## config.mk

```make
export PLATFORM = asap7
export DESIGN_NAME = sram_req_ctrl
export DESIGN_NICKNAME = d
export VERILOG_FILES = /design/src/rtl/sram_req_ctrl.sv
export SDC_FILE = /design/constraint.sdc
export NUM_CORES = 1
export LEC_CHECK = 0
export BUFFER_PORTS_ARGS = -buffer_cell BUFx2_ASAP7_75t_R
export CAP_MARGIN = 15
export CORE_MARGIN = 1.5
export CORE_UTILIZATION = 24
export CORNER = BC
export DETAILED_ROUTE_END_ITERATION = 7
export PLACE_DENSITY_LB_ADDON = 0.12
export SLEW_MARGIN = 40
export SYNTH_ARGS = -nofsm -noshare
export SYNTH_HDL_FRONTEND = slang
export SYNTH_SLANG_ARGS = --single-unit
export TNS_END_PERCENT = 30
```

## constraint.sdc

```tcl
# times in ps, capacitances in fF
create_clock -name i_clk -period 930 [get_ports i_clk]
set_input_delay 139.5 -clock i_clk [delete_from_list [all_inputs] [get_ports i_clk]]
set_output_delay 139.5 -clock i_clk [all_outputs]
set_load 3 [all_outputs]
```

## src/rtl/sram_req_ctrl.sv

```systemverilog
// Valid/ready front end for the single-port 16K x 32 SRAM macro.
// Drives the macro pins directly from accepted requests and returns in-order responses through a small buffer.
module sram_req_ctrl #(
    parameter logic [31:0] BASE      = 32'h0000_0000,
    parameter int          RSP_DEPTH = 2
) (
    input  logic        i_clk,
    input  logic        i_rst,
    input  logic        i_req_valid,
    output logic        o_req_ready,
    input  logic        i_req_write,
    input  logic [31:0] i_req_addr,
    input  logic [3:0]  i_req_byte,
    input  logic [31:0] i_req_wdata,
    output logic        o_rsp_valid,
    input  logic        i_rsp_ready,
    output logic [31:0] o_rsp_rdata,
    output logic        o_rsp_err,
    output logic        o_sram_cs,
    output logic        o_sram_we,
    output logic [13:0] o_sram_a,
    output logic [3:0]  o_sram_byte,
    output logic [31:0] o_sram_di,
    input  logic [31:0] i_sram_do
);

    localparam int PTR_W = (RSP_DEPTH > 1) ? $clog2(RSP_DEPTH) : 1;
    localparam int CNT_W = $clog2(RSP_DEPTH + 1) + 1;
    localparam logic [CNT_W-1:0] DEPTH_C  = CNT_W'(RSP_DEPTH);
    localparam logic [PTR_W-1:0] PTR_LAST = PTR_W'(RSP_DEPTH - 1);

    // Pointers wrap explicitly so non-power-of-two depths also work.
    function automatic logic [PTR_W-1:0] ptr_next(input logic [PTR_W-1:0] p);
        if (p == PTR_LAST) begin
            return {PTR_W{1'b0}};
        end else begin
            return p + PTR_W'(1);
        end
    endfunction

    logic             r_pend_v;
    logic             r_pend_write;
    logic             r_pend_err;
    logic [31:0]      r_buf_data [RSP_DEPTH];
    logic             r_buf_err  [RSP_DEPTH];
    logic [PTR_W-1:0] r_wr_ptr;
    logic [PTR_W-1:0] r_rd_ptr;
    logic [CNT_W-1:0] r_count;

    logic             w_hit;
    logic             w_req_fire;
    logic             w_rsp_fire;
    logic [CNT_W-1:0] w_occ;
    logic [31:0]      w_push_data;
    logic [CNT_W-1:0] w_count_nxt;

    assign w_hit       = (i_req_addr[31:16] == BASE[31:16]);
    assign w_rsp_fire  = o_rsp_valid & i_rsp_ready;
    assign w_occ       = r_count + CNT_W'(r_pend_v);
    // A pop in this cycle frees a slot for the request accepted in the same cycle.
    assign o_req_ready = !i_rst && ((w_occ - CNT_W'(w_rsp_fire)) < DEPTH_C);
    assign w_req_fire  = i_req_valid & o_req_ready;

    assign o_sram_cs   = w_req_fire & w_hit;
    assign o_sram_we   = i_req_write;
    assign o_sram_a    = i_req_addr[15:2];
    assign o_sram_byte = i_req_byte;
    assign o_sram_di   = i_req_wdata;

    assign w_push_data = (!r_pend_write && !r_pend_err) ? i_sram_do : 32'h0000_0000;

    assign o_rsp_valid = (r_count != {CNT_W{1'b0}});
    assign o_rsp_rdata = o_rsp_valid ? r_buf_data[r_rd_ptr] : 32'h0000_0000;
    assign o_rsp_err   = o_rsp_valid ? r_buf_err[r_rd_ptr]  : 1'b0;

    // Next buffer occupancy from push (pending stage) and pop (response handshake).
    always_comb begin
        w_count_nxt = r_count;
        case ({r_pend_v, w_rsp_fire})
            2'b10:   w_count_nxt = r_count + CNT_W'(1);
            2'b01:   w_count_nxt = r_count - CNT_W'(1);
            default: w_count_nxt = r_count;
        endcase
    end

    // Pending stage: remembers what was issued so the DO capture next cycle is tagged correctly.
    always_ff @(posedge i_clk or posedge i_rst) begin
        if (i_rst) begin
            r_pend_v     <= 1'b0;
            r_pend_write <= 1'b0;
            r_pend_err   <= 1'b0;
        end else begin
            r_pend_v     <= w_req_fire;
            r_pend_write <= i_req_write;
            r_pend_err   <= !w_hit;
        end
    end

    // Response buffer storage, pointers and occupancy.
    always_ff @(posedge i_clk or posedge i_rst) begin
        if (i_rst) begin
            for (int i = 0; i < RSP_DEPTH; i++) begin
                r_buf_data[i] <= 32'h0000_0000;
                r_buf_err[i]  <= 1'b0;
            end
            r_wr_ptr <= {PTR_W{1'b0}};
            r_rd_ptr <= {PTR_W{1'b0}};
            r_count  <= {CNT_W{1'b0}};
        end else begin
            if (r_pend_v) begin
                r_buf_data[r_wr_ptr] <= w_push_data;
                r_buf_err[r_wr_ptr]  <= r_pend_err;
                r_wr_ptr             <= ptr_next(r_wr_ptr);
            end
            if (w_rsp_fire) begin
                r_rd_ptr <= ptr_next(r_rd_ptr);
            end
            r_count <= w_count_nxt;
        end
    end

endmodule

```

# == After elaboration in Yosys (flattened, before gate mapping) ==
# Cells that the tools add are included.
# op_classes
add_sub_neg,6
order_cmp,4
eq_ne,2
mux,18
bitwise_logic,5
n_reduce_logical,10
# op_table
operator,count
2-to-1 mux 32 bit,6
bitwise mux 64 bit,1
demux 32 bit (select 1 bit),1
zero test 16 bit,1
2-to-1 mux 1 bit,7
case mux 3 bit (2 select lines),1
greater-or-equal comparator 2 bit (second input constant),2
zero test 1 bit,4
inverter 1 -> 2 bit,2
adder 3 x 1 -> 3 bit,1
adder 3 x 1 -> 3 bit (second input constant),1
AND 1 bit,3
logical AND 1 bit,3
less-than comparator 3 x 2 -> 1 bit (second input constant),1
nonzero test 3 bit,1
subtractor 3 x 1 -> 3 bit,1
subtractor 3 x 1 -> 3 bit (second input constant),1
adder 1 bit (second input constant),2
bitwise mux 2 bit,1
== test 2 x 1 -> 1 bit (second input constant),1
== test 2 bit (second input constant),1
less-than comparator 2 x 1 -> 1 bit (second input constant),1
nonzero test 2 bit,1
demux 1 bit (select 1 bit),1
# word_totals
ff_bits,74
in_bits,105
elab_cells,55

# == Logic depth before layout (Yosys ltp) ==
# Gate-level depths: netlist (run 1).
# depth
ltp_word,7
ltp_mapped,7

# == Worst setup path before layout (run 1) ==
# OpenSTA, ideal clock, no wires.
# synth_timing
kind,in2out
startpoint,in i_rst
endpoint,out o_sram_cs
arrival_ps,372.4
required_ps,790.5
path_slack_ps,418.1
stages,2
cell_sequence,INVx1 AND4x2
# synth_between
elab_chain_len,4
# synth_rtl
element,line_no,text
start: declaration,8,"input logic i_rst,"
zero test 1 bit (no source line),n/a,
logical AND 1 bit,61,assign o_req_ready = !i_rst && ((w_occ - CNT_W'(w_rsp_fire)) < DEPTH_C);
AND 1 bit,62,assign w_req_fire = i_req_valid & o_req_ready;
AND 1 bit,64,assign o_sram_cs = w_req_fire & w_hit;
end: declaration,19,"output logic o_sram_cs,"
# No other way between the ends.

# == Worst setup path in the final report (run 1) ==
# layout_timing
startpoint,reg r_rd_ptr
endpoint,out o_rsp_rdata[21]
# layout_between
elab_chain_len,5
# layout_rtl
element,line_no,text
start: declaration,47,logic [PTR_W-1:0] r_rd_ptr;
start signal: assignment,107,r_rd_ptr <= {PTR_W{1'b0}};
start signal: assignment,116,r_rd_ptr <= ptr_next(r_rd_ptr);
inverter 1 -> 2 bit (not written as such),73,assign o_rsp_rdata = o_rsp_valid ? r_buf_data[r_rd_ptr] : 32'h0000_0000;
2-to-1 mux 32 bit (not written as such) (3 in a row),73,
2-to-1 mux 32 bit,73,
end: declaration,17,"output logic [31:0] o_rsp_rdata,"
# No other way between the ends. The select of a mux whose other input is x is not followed.

==> impl_metrics.csv, run 1 <==
group,metric,value,unit
grt,grt_start_max_net_pins,67,
clocking,clockRootBuffer,"BUFx4",
sta,post-route-period-util,46.5,%
clocking,cts_hold_buffers,0,
critical_path,setup.worst_path.class,"flip-flop to output pin",
logic_synthesis,synth_async_sr_flop_share,100,%
run,cap_violations,0,
clocking,cts_sinks,74,
logic_synthesis,synth_area_leaders,"DFFASRHQNx1 (46%), AO21x1 (9.8%), NOR2x1 (9.2%)",
logic_synthesis,synth.distinct_cells,29,
sta,fin_ws,498,ps
sta,maxSlewViolCount,0,
sta,min_period,432,ps
final_layout,design_area,71.9,um^2
clocking,post_cts_resized,0,
pwr,combPwrFrac,52.3,%
logic_synthesis,ys_ff_latch,74,
floorplanning,start_util,24.6,%
place,io_buffers,89,
pwr,vdd.ir_drop.worst,0.00109,V
floorplanning,core.rowCount,58,
grt,grt_pass1_wl,2270,um
place,dp.final_hpwl,981,um
critical_path,path_max_fanout,41,
floorplanning,dieArea,362,um^2
grt,grt_usage,4.94,%
logic_synthesis,synth_top_area_share,45.5,%
clocking,cts_tree,"done",
pwr,p_sw,0.165,mW
logic_synthesis,ys_dominant_reg_cell,"DFFASRHQNx1",
sta,max_freq,2310,MHz
sta,rsz0062_at_grt,"false",
pwr,pwr-share-seq,24.5,%
floorplanning,core-area,250,um^2
sta,worst-slew-pin-transition,177,ps
sta,hold_viol_final,0,
sta,finalSetupViolCount,0,
logic_synthesis,yosys_warnings,1,
floorplanning,die_h,19.0,um
pwr,power_frac_clock,23.2,%
sta,fin_tns_setup,0,ps
place,place_ws,514,ps
logic_synthesis,synth_most_common_cell,"DFFASRHQNx1",
detailed_routing,detail-route-antenna-nets,0,
detailed_routing,remaining_drc_errors,0,
logic_synthesis,synth_cells,463,
detailed_routing,drt_iter0_drc,110,
detailed_routing,routed_via_density,6.32,
critical_path,worstSetupEndpointType,"output pin",
place,placed_area,69.7,um^2
pwr,power_density,5230,nW/um^2
pwr,internal_power,0.211,mW
logic_synthesis,synth.avg_cell_area,0.133,um^2
pwr,power_leakage,35.2,nW
final_layout,drive_gt1_share,29.0,%
floorplanning,io_pins,192,
clocking,cts_max_level,3,
critical_path,critPathLaunchType,"flip-flop",
run_status,status,"completed",
detailed_routing,routedWlPerCell,2.16,um
sta,fin_skew,3.00,ps
clocking,cts.clk_slew.worst_paths,18,ps
grt,grt_pass1_vias,4116,
pwr,swShare,43.8,%
logic_synthesis,yosysSeqAreaShare,45.5,%
final_layout,diodes,0,
logic_synthesis,synthTopCellsByCount,"DFFASRHQNx1 (74), BUFx2 (71), AO21x1 (69)",
critical_path,cp.arrival,293,ps
place,finalWeightedCongestion,0.525,
clocking,numCtsBuffers,9,
detailed_routing,firstDrtPassIters,4,
final_layout,layout.nets,669,
logic_synthesis,netlist.top_cell.by_area,"DFFASRHQNx1",
clocking,worstSkewPairLatency,47,ps
clocking,post-cts-setup-buffers,0,
min_path,min_path_type,"flip-flop to flip-flop",
floorplanning,die_w,19.0,um
clocking,clk_path_buf_depth,2,
detailed_routing,dr_total_vias,4329,
grt,grt-ovfl-total,0,
logic_synthesis,synth_area,61.6,um^2
critical_path,required,791,ps
final_layout,syn_to_final_growth,16.6,%
detailed_routing,drt_wl_total,1480,um
sta,max_slew_margin,44.6,%
-- per-layer routing --
layer  vias up  wire [um]  track usage (%)
M1        1587          -                -
M4         132        140             2.28
M2        2392        615             11.1
M5           6         57             1.61
M7           -          0                0
M6           0          0           0.0506
M3         212        667             9.25
-- critical path, cell delays in order (launching register included) --
cell and delay, ps:
DFFASRHQNx1 115, BUFx3 65, NAND2x1 10, OA211x2 29, BUFx2 18
-- final timing paths --
kind	from	end	slack, ps	cells after the start
setup / recovery	r_rd_ptr	o_rsp_rdata[21]	498	4
hold / removal	r_buf_err[0]	r_buf_err[0]	50	2
setup reg to reg	r_rd_ptr	r_rd_ptr	705	2
hold reg to reg	r_buf_err[0]	r_buf_err[0]	50	2
max in group asynchronous	i_rst	r_buf_data[26]	711	3
min in group asynchronous	i_rst	r_buf_data[44]	115	2
-- cells by family (layout without fill, tap and decap cells) --
logic type | Yosys count | after routing | synth area share, %
AOI/OAI and AO/OA | 108 | 108 | 17.2
xor gates and xnor gates | 4 | 4 | 1.09
buffers and inverters | 126 | 159 | 14.4
DFF | 74 | 74 | 45.5
other | 1 | 74 | 0.0710
and+or+nand+nor | 150 | 150 | 21.8
-- through the flow --
stage | total power, mW | hold slack, ps | cells | utilization, %
4_1_cts | 0.382 | 50.0 | 684 | 28.6
5_1_grt | 0.395 | 51.8 | 685 | 28.7
3_5_place_dp | 0.293 | 49.4 | 668 | 27.9
6_report | 0.376 | 50.1 | 685 | 28.7
3_3_place_gp | 0.287 | 49.1 | 659 | 27.2
2_1_floorplan | 0.257 | 47.6 | 536 | -
-- state kept, by name (all words and copies together) (netlist names) --
register	cells
r_buf_data	64
r_count	3
r_buf_err	2
r_pend_err	1
r_pend_v	1
r_pend_write	1
r_rd_ptr	1
r_wr_ptr	1
-- power by group through the flow --
stage	logic (mW)	registers [mW]	clock network, mW
6_report	0.197	0.0920	0.0873
5_1_grt	0.209	0.0928	0.0932
4_1_cts	0.200	0.0921	0.0900
3_5_place_dp	0.199	0.0942	0
3_3_place_gp	0.192	0.0950	0
2_1_floorplan	0.176	0.0809	0
-- area by class of cell --
cell class,count,area (um^2)
fillers,1206,178
flip-flops and latches,74,28.1
multi-input cells,262,24.7
repair buffers,101,8.73
well taps,116,3.38
tie cells,74,3.24
inverters,42,1.91
clock buffers,13,1.57
clock inverters,3,0.248
-- layout by cell type, fill, tap and decap left out, types with 2 or more instances in the layout --
cell type    synthesis  layout
OA211x2             33      33
BUFx12               0       2
AND2x2               2       2
AND3x1              36      36
OA21x2               2       2
NAND2x1             35      35
INVx2                1       2
AO21x1              69      69
BUFx4                0       9
OR5x1                2       2
BUFx8                0       2
TIEHIx1              1      74
INVx4                1       3
DFFASRHQNx1         74      74
BUFx3                4       2
OAI21x1              3       3
BUFx16f              0       3
AND4x2               2       2
XNOR2x1              2       2
NOR2x1              65      64
BUFx2               71      90
BUFx6f               8       6
INVx1               40      39
OR4x1                3       3
(Power assumes the default switching activity.)
==> inputs of run 2 (changes only) <==
==> constraint.sdc (replaced) <==
# times in ps, capacitances in fF
create_clock -name i_clk -period 447 [get_ports i_clk]
set_input_delay 67.05 -clock i_clk [delete_from_list [all_inputs] [get_ports i_clk]]
set_output_delay 67.05 -clock i_clk [all_outputs]
set_load 3 [all_outputs]
==> run 2 against run 1 <==
Critical path depth unchanged. Sequential power increased by 90%. Combinational power is 110% higher. Setup slack got worse by 370 ps. Sequential share of layout area up 0.68 points. Non-clock buffer count is 4 lower. Power up 110%. Global-route usage shrank 0.055 points. Hold slack worse by 33 ps. Register-to-register slack got worse by 520 ps. Sequential cell count unchanged.
==> impl_metrics.csv, run 2 (synthesized netlist as in run 1, its figures left out) <==
group,metric,value,unit
run,cap_violations,0,
grt,grt_usage,4.88,%
clocking,post-cts-setup-buffers,0,
place,dp.final_hpwl,947,um
detailed_routing,detail-route-antenna-nets,0,
run_status,status,"completed",
final_layout,design_area,70.6,um^2
grt,grt_pass1_wl,2260,um
pwr,power_density,11000,nW/um^2
place,io_buffers,89,
clocking,cts.clk_slew.worst_paths,18,ps
floorplanning,io_pins,192,
grt,grt_pass1_vias,4058,
critical_path,path_max_fanout,35,
sta,post-route-period-util,72.4,%
clocking,numCtsBuffers,9,
final_layout,reg.largest.list,"r_buf_data: 64 flops, r_count: 3 flops, r_buf_err: 2 flops",
clocking,cts_tree,"done",
place,placed_area,68.7,um^2
critical_path,critPathLaunchType,"flip-flop",
detailed_routing,routedWlPerCell,2.13,um
clocking,clk_path_buf_depth,2,
detailed_routing,remaining_drc_errors,0,
clocking,cts_hold_buffers,0,
sta,rsz0062_at_grt,"false",
critical_path,r2r_slack,185,ps
sta,maxSlewViolCount,0,
detailed_routing,m2Wirelength,608,um
final_layout,layout.nets,665,
final_layout,top_register,"r_buf_data",
grt,grt-ovfl-total,0,
final_layout,largest_reg_flops,64,
detailed_routing,routed_via_density,6.25,
sta,max_freq,3090,MHz
clocking,worstSkewPairLatency,48,ps
sta,hold_viol_final,0,
pwr,vdd.ir_drop.worst,0.00258,V
sta,worst-slew-pin-transition,156,ps
min_path,min_path_type,"primary input to flip-flop",
clocking,clockRootBuffer,"BUFx4",
detailed_routing,m4WireLength,124,um
final_layout,syn_to_final_growth,14.6,%
critical_path,required,380,ps
sta,min_period,324,ps
detailed_routing,dr_total_vias,4255,
floorplanning,core-area,250,um^2
final_layout,layout_commonest_cell,"BUFx2",
floorplanning,start_util,24.6,%
clocking,post_cts_resized,0,
grt,grt_start_max_net_pins,67,
critical_path,worstSetupEndpointType,"output pin",
place,dp_cells,665,
pwr,power_leakage,33.6,nW
sta,max_slew_margin,51.1,%
place,finalWeightedCongestion,0.513,
floorplanning,die_w,19.0,um
detailed_routing,route.m3.wl,666,um
final_layout,diodes,0,
detailed_routing,drt_wl_total,1450,um
critical_path,cp.arrival,257,ps
floorplanning,die_h,19.0,um
sta,finalSetupViolCount,0,
final_layout,drive_gt1_share,28.5,%
critical_path,setup.worst_path.class,"flip-flop to output pin",
sta,fin_skew,2.88,ps
final_layout,layout_common_cells,"BUFx2 (89), DFFASRHQNx1 (74), TIEHIx1 (74)",
floorplanning,dieArea,362,um^2
detailed_routing,drt_iter0_drc,59,
place,place_ws,176,ps
clocking,cts_sinks,74,
final_layout,post_layout_nonfiller_instances,681,
sta,fin_tns_setup,0,ps
sta,fin_ws,123,ps
floorplanning,core.rowCount,58,
clocking,cts_max_level,3,
detailed_routing,firstDrtPassIters,3,
==> run 2: worst max-delay path: stages (launching register included) <==
cell and delay, ps:
DFFASRHQNx1 68, INVx4 9, OR3x2 58, OA211x2 48, BUFx2 18
==> run 2: area by class of cell <==
cell class                      instances  area [um^2]
Timing Repair Buffer                   97         7.42
Clock inverter                          3        0.233
Inverter                               42         1.91
Fill cell                            1176          180
Tap cell                              116         3.38
Tie cell                               74         3.24
Sequential cell                        74         28.1
Clock buffer                           13         1.68
Multi-Input combinational cell        262         24.7
==> run 2: where the power goes <==
part / total (mW) / internal, mW / switching [mW]
registers: 0.175 / 0.157 / 0.0173
logic: 0.409 / 0.178 / 0.232
clock network: 0.190 / 0.0967 / 0.0931
total: 0.774 / 0.432 / 0.342
==> run 2: final timing paths <==
check,from,endpoint,cells after the start
setup / recovery,r_count[1],o_rsp_rdata[7],4
hold / removal,i_req_write,r_pend_write,1
setup reg to reg,r_pend_v,r_buf_data[5],4
hold reg to reg,r_buf_err[0],r_buf_err[0],2
max in group asynchronous,i_rst,r_buf_data[30],3
min in group asynchronous,i_rst,r_buf_data[44],2
==> run 2: routing by layer <==
layer / GRT usage (%) / vias to the layer above / part of all wire (%)
M1: - / 1580 / -
M2: 10.9 / 2334 / 42
M3: 9.33 / 207 / 46
M4: 2.33 / 128 / 8.5
M5: 1.36 / 6 / 3.6
M6: 0.0506 / 0 / 0
M7: 0 / - / 0
==> run 2: metrics by stage <==
| step | total power [mW] | utilization [%] | hold slack [ps] |
|---|---|---|---|
| 4_1_cts | 0.789 | 28.2 | 15.2 |
| 5_1_grt | 0.813 | 28.2 | 13.4 |
| 3_5_place_dp | 0.598 | 27.5 | 48.8 |
| 3_3_place_gp | 0.597 | 27.2 | 48.8 |
| 6_report | 0.774 | 28.2 | 17.6 |
| 2_1_floorplan | 0.534 | - | 47.6 |
==> inputs of run 3 (changes only) <==
==> constraint.sdc (replaced) <==
# times in ps, capacitances in fF
create_clock -name i_clk -period 270 [get_ports i_clk]
set_input_delay 40.5 -clock i_clk [delete_from_list [all_inputs] [get_ports i_clk]]
set_output_delay 40.5 -clock i_clk [all_outputs]
set_load 3 [all_outputs]
==> run 3 against run 2 <==
Clock power rose by 72%. Sequential power up 58%. Via count increased by 1.3%. Sequential share of layout area shrank 0.70 points. Sequential cell count unchanged. Critical path type unchanged.
==> impl_metrics.csv, run 3 (synthesized netlist as in run 1, its figures left out) <==
group,metric,value,unit
run_status,status,"completed",
floorplanning,dieArea,362,um^2
place,finalWeightedCongestion,0.510,
pwr,p_sw,0.582,mW
pwr,internal_power,0.750,mW
floorplanning,die_w,19.0,um
sta,worst-slew-pin-transition,130,ps
final_layout,top_register,"r_buf_data",
final_layout,layout.nets,680,
place,io_buffers,89,
critical_path,crit_path_max_incr_delay,58,ps
clocking,worstSkewPairLatency,47,ps
critical_path,r2r-end,"r_buf_data[63]",
detailed_routing,drt_wl_total,1480,um
critical_path,crit_slowest_cell,"DFFASRHQNx1",
pwr,power_leakage,35.0,nW
clocking,clk_path_buf_depth,2,
critical_path,worstSetupEndpointType,"output pin",
final_layout,syn_to_final_growth,16.7,%
min_path,min_path_type,"primary input to flip-flop",
detailed_routing,drt_iter0_drc,49,
pwr,combPwrFrac,54.8,%
grt,grt_start_max_net_pins,75,
critical_path,r2r_cells,5,
final_layout,drive_gt1_share,30.3,%
critical_path,setup.worst_path.class,"flip-flop to output pin",
detailed_routing,detail-route-antenna-nets,0,
clocking,clockRootBuffer,"BUFx4",
final_layout,n_fill_cell,1204,
critical_path,required,230,ps
sta,hold_viol_final,0,
final_layout,layout_common_cells,"BUFx2 (92), DFFASRHQNx1 (74), TIEHIx1 (74)",
grt,grt-ovfl-total,0,
pwr,power_frac_clock,24.5,%
critical_path,cp.arrival,219,ps
sta,finalSetupViolCount,0,
final_layout,layout_commonest_cell,"BUFx2",
place,placed_area,69.1,um^2
floorplanning,die_h,19.0,um
sta,post-route-period-util,96.2,%
critical_path,critPathLaunchType,"flip-flop",
clocking,post_cts_resized,0,
sta,max_slew_margin,59.3,%
floorplanning,io_pins,192,
grt,grt_pass1_wl,2250,um
pwr,swShare,43.7,%
sta,min_period,260,ps
floorplanning,core-area,250,um^2
floorplanning,start_util,24.6,%
min_path,min_from,"i_sram_do[18]",
sta,rsz0062_at_grt,"true",
clocking,cts_tree,"done",
grt,grt_usage,4.92,%
detailed_routing,dr_total_vias,4310,
critical_path,path_max_fanout,18,
clocking,cts_sinks,74,
floorplanning,core.rowCount,58,
grt,grt_pass1_vias,4034,
final_layout,largest_reg_flops,64,
clocking,cts.clk_slew.worst_paths,21,ps
critical_path,r2r_start,"r_pend_v",
critical_path,r2r_slack,75,ps
detailed_routing,remaining_drc_errors,0,
clocking,cts_max_level,3,
sta,max_freq,3850,MHz
final_layout,diodes,0,
critical_path,crit_family,"flip-flops",
sta,maxSlewViolCount,0,
detailed_routing,routed_via_density,6.19,
detailed_routing,firstDrtPassIters,2,
critical_path,crit_chain,"INVx1 > OR3x2 > BUFx3 > OA211x2 > BUFx2",
critical_path,critPathBufInv,3,
final_layout,design_area,71.9,um^2
pwr,vdd.ir_drop.worst,0.00533,V
clocking,numCtsBuffers,9,
pwr,finalPower,1.33,mW
final_layout,reg.largest.list,"r_buf_data: 64 flops, r_count: 3 flops, r_buf_err: 2 flops",
sta,fin_skew,3.34,ps
run,cap_violations,0,
sta,hold_slack,13.7,ps
detailed_routing,routedWlPerCell,2.12,um
pwr,pwr-share-seq,20.7,%
min_path,holdPathStages,3,
place,dp.final_hpwl,957,um
min_path,hold_end,"r_buf_data[50]",
pwr,power_density,18500,nW/um^2
-- run 3: changes by cell type in the layout (fill, tap and decap cells not counted), sizes merged --
cell  delta
BUF     +14
INV      +1
-- run 3: cell type report --
cell class / count / area, um^2 / area share (%)
Sequential cell: 74 / 28.1 / 39.0
Multi-Input combinational cell: 262 / 24.7 / 34.4
Tap cell: 116 / 3.38 / 4.70
Inverter: 42 / 1.91 / 2.66
Timing Repair Buffer: 112 / 8.63 / 12.0
Clock buffer: 12 / 1.62 / 2.25
Clock inverter: 4 / 0.350 / 0.487
Tie cell: 74 / 3.24 / 4.50
-- run 3: tightest hold or removal path: cells and delay by family --
family                 cells  cell delay (ps)
AOI/OAI and AO/OA          1               14
buffers and inverters      1               10
and+or+nand+nor            1               12
-- run 3: per-layer routing --
metal / routed length, um / vias up / part of all wire (%) / GRT usage (%)
M6: 5 / 0 / 0.34 / 0.236
M5: 72 / 22 / 4.9 / 1.78
M4: 123 / 124 / 8.3 / 2.23
M2: 617 / 2348 / 42 / 10.9
M3: 657 / 206 / 45 / 9.17
M7: 0 / - / 0 / 0
M1: - / 1610 / - / -
-- run 3: worst max path at each step --
stage | end | start | cells after the start
floorplan | o_sram_cs | i_rst | 2
global placement | o_sram_cs | r_count[1] | 6
detailed placement | o_sram_cs | r_count[1] | 6
CTS | o_sram_cs | r_count[1] | 6
global route | o_rsp_rdata[31] | r_count[0] | 5
finish | o_rsp_rdata[31] | r_count[0] | 5
-- run 3: stage by stage --
stage	setup TNS [ps]	util, %	instances	setup slack, ps
2_1_floorplan	0	-	536	52.1
3_3_place_gp	0	27.6	670	54.1
3_5_place_dp	0	27.6	670	54.5
4_1_cts	0	28.5	690	2.16
5_1_grt	-2.14	28.7	696	-1.28
6_report	0	28.7	696	10.3
-- run 3: repair_timing --
action / CTS / global route
setup buffers: 2 / 5
hold buffers: 2 / 1
endpoints found under the hold margin: 2 / 1
pin swaps: 0 / 1
setup endpoints to repair: 1 / 31
-- run 3: power groups by stage --
stage	sequential [mW]	combinational (mW)	clock (mW)
3_3_place_gp	0.287	0.718	0
3_5_place_dp	0.287	0.719	0
2_1_floorplan	0.278	0.605	0
5_1_grt	0.277	0.777	0.346
6_report	0.276	0.729	0.327
4_1_cts	0.279	0.730	0.335
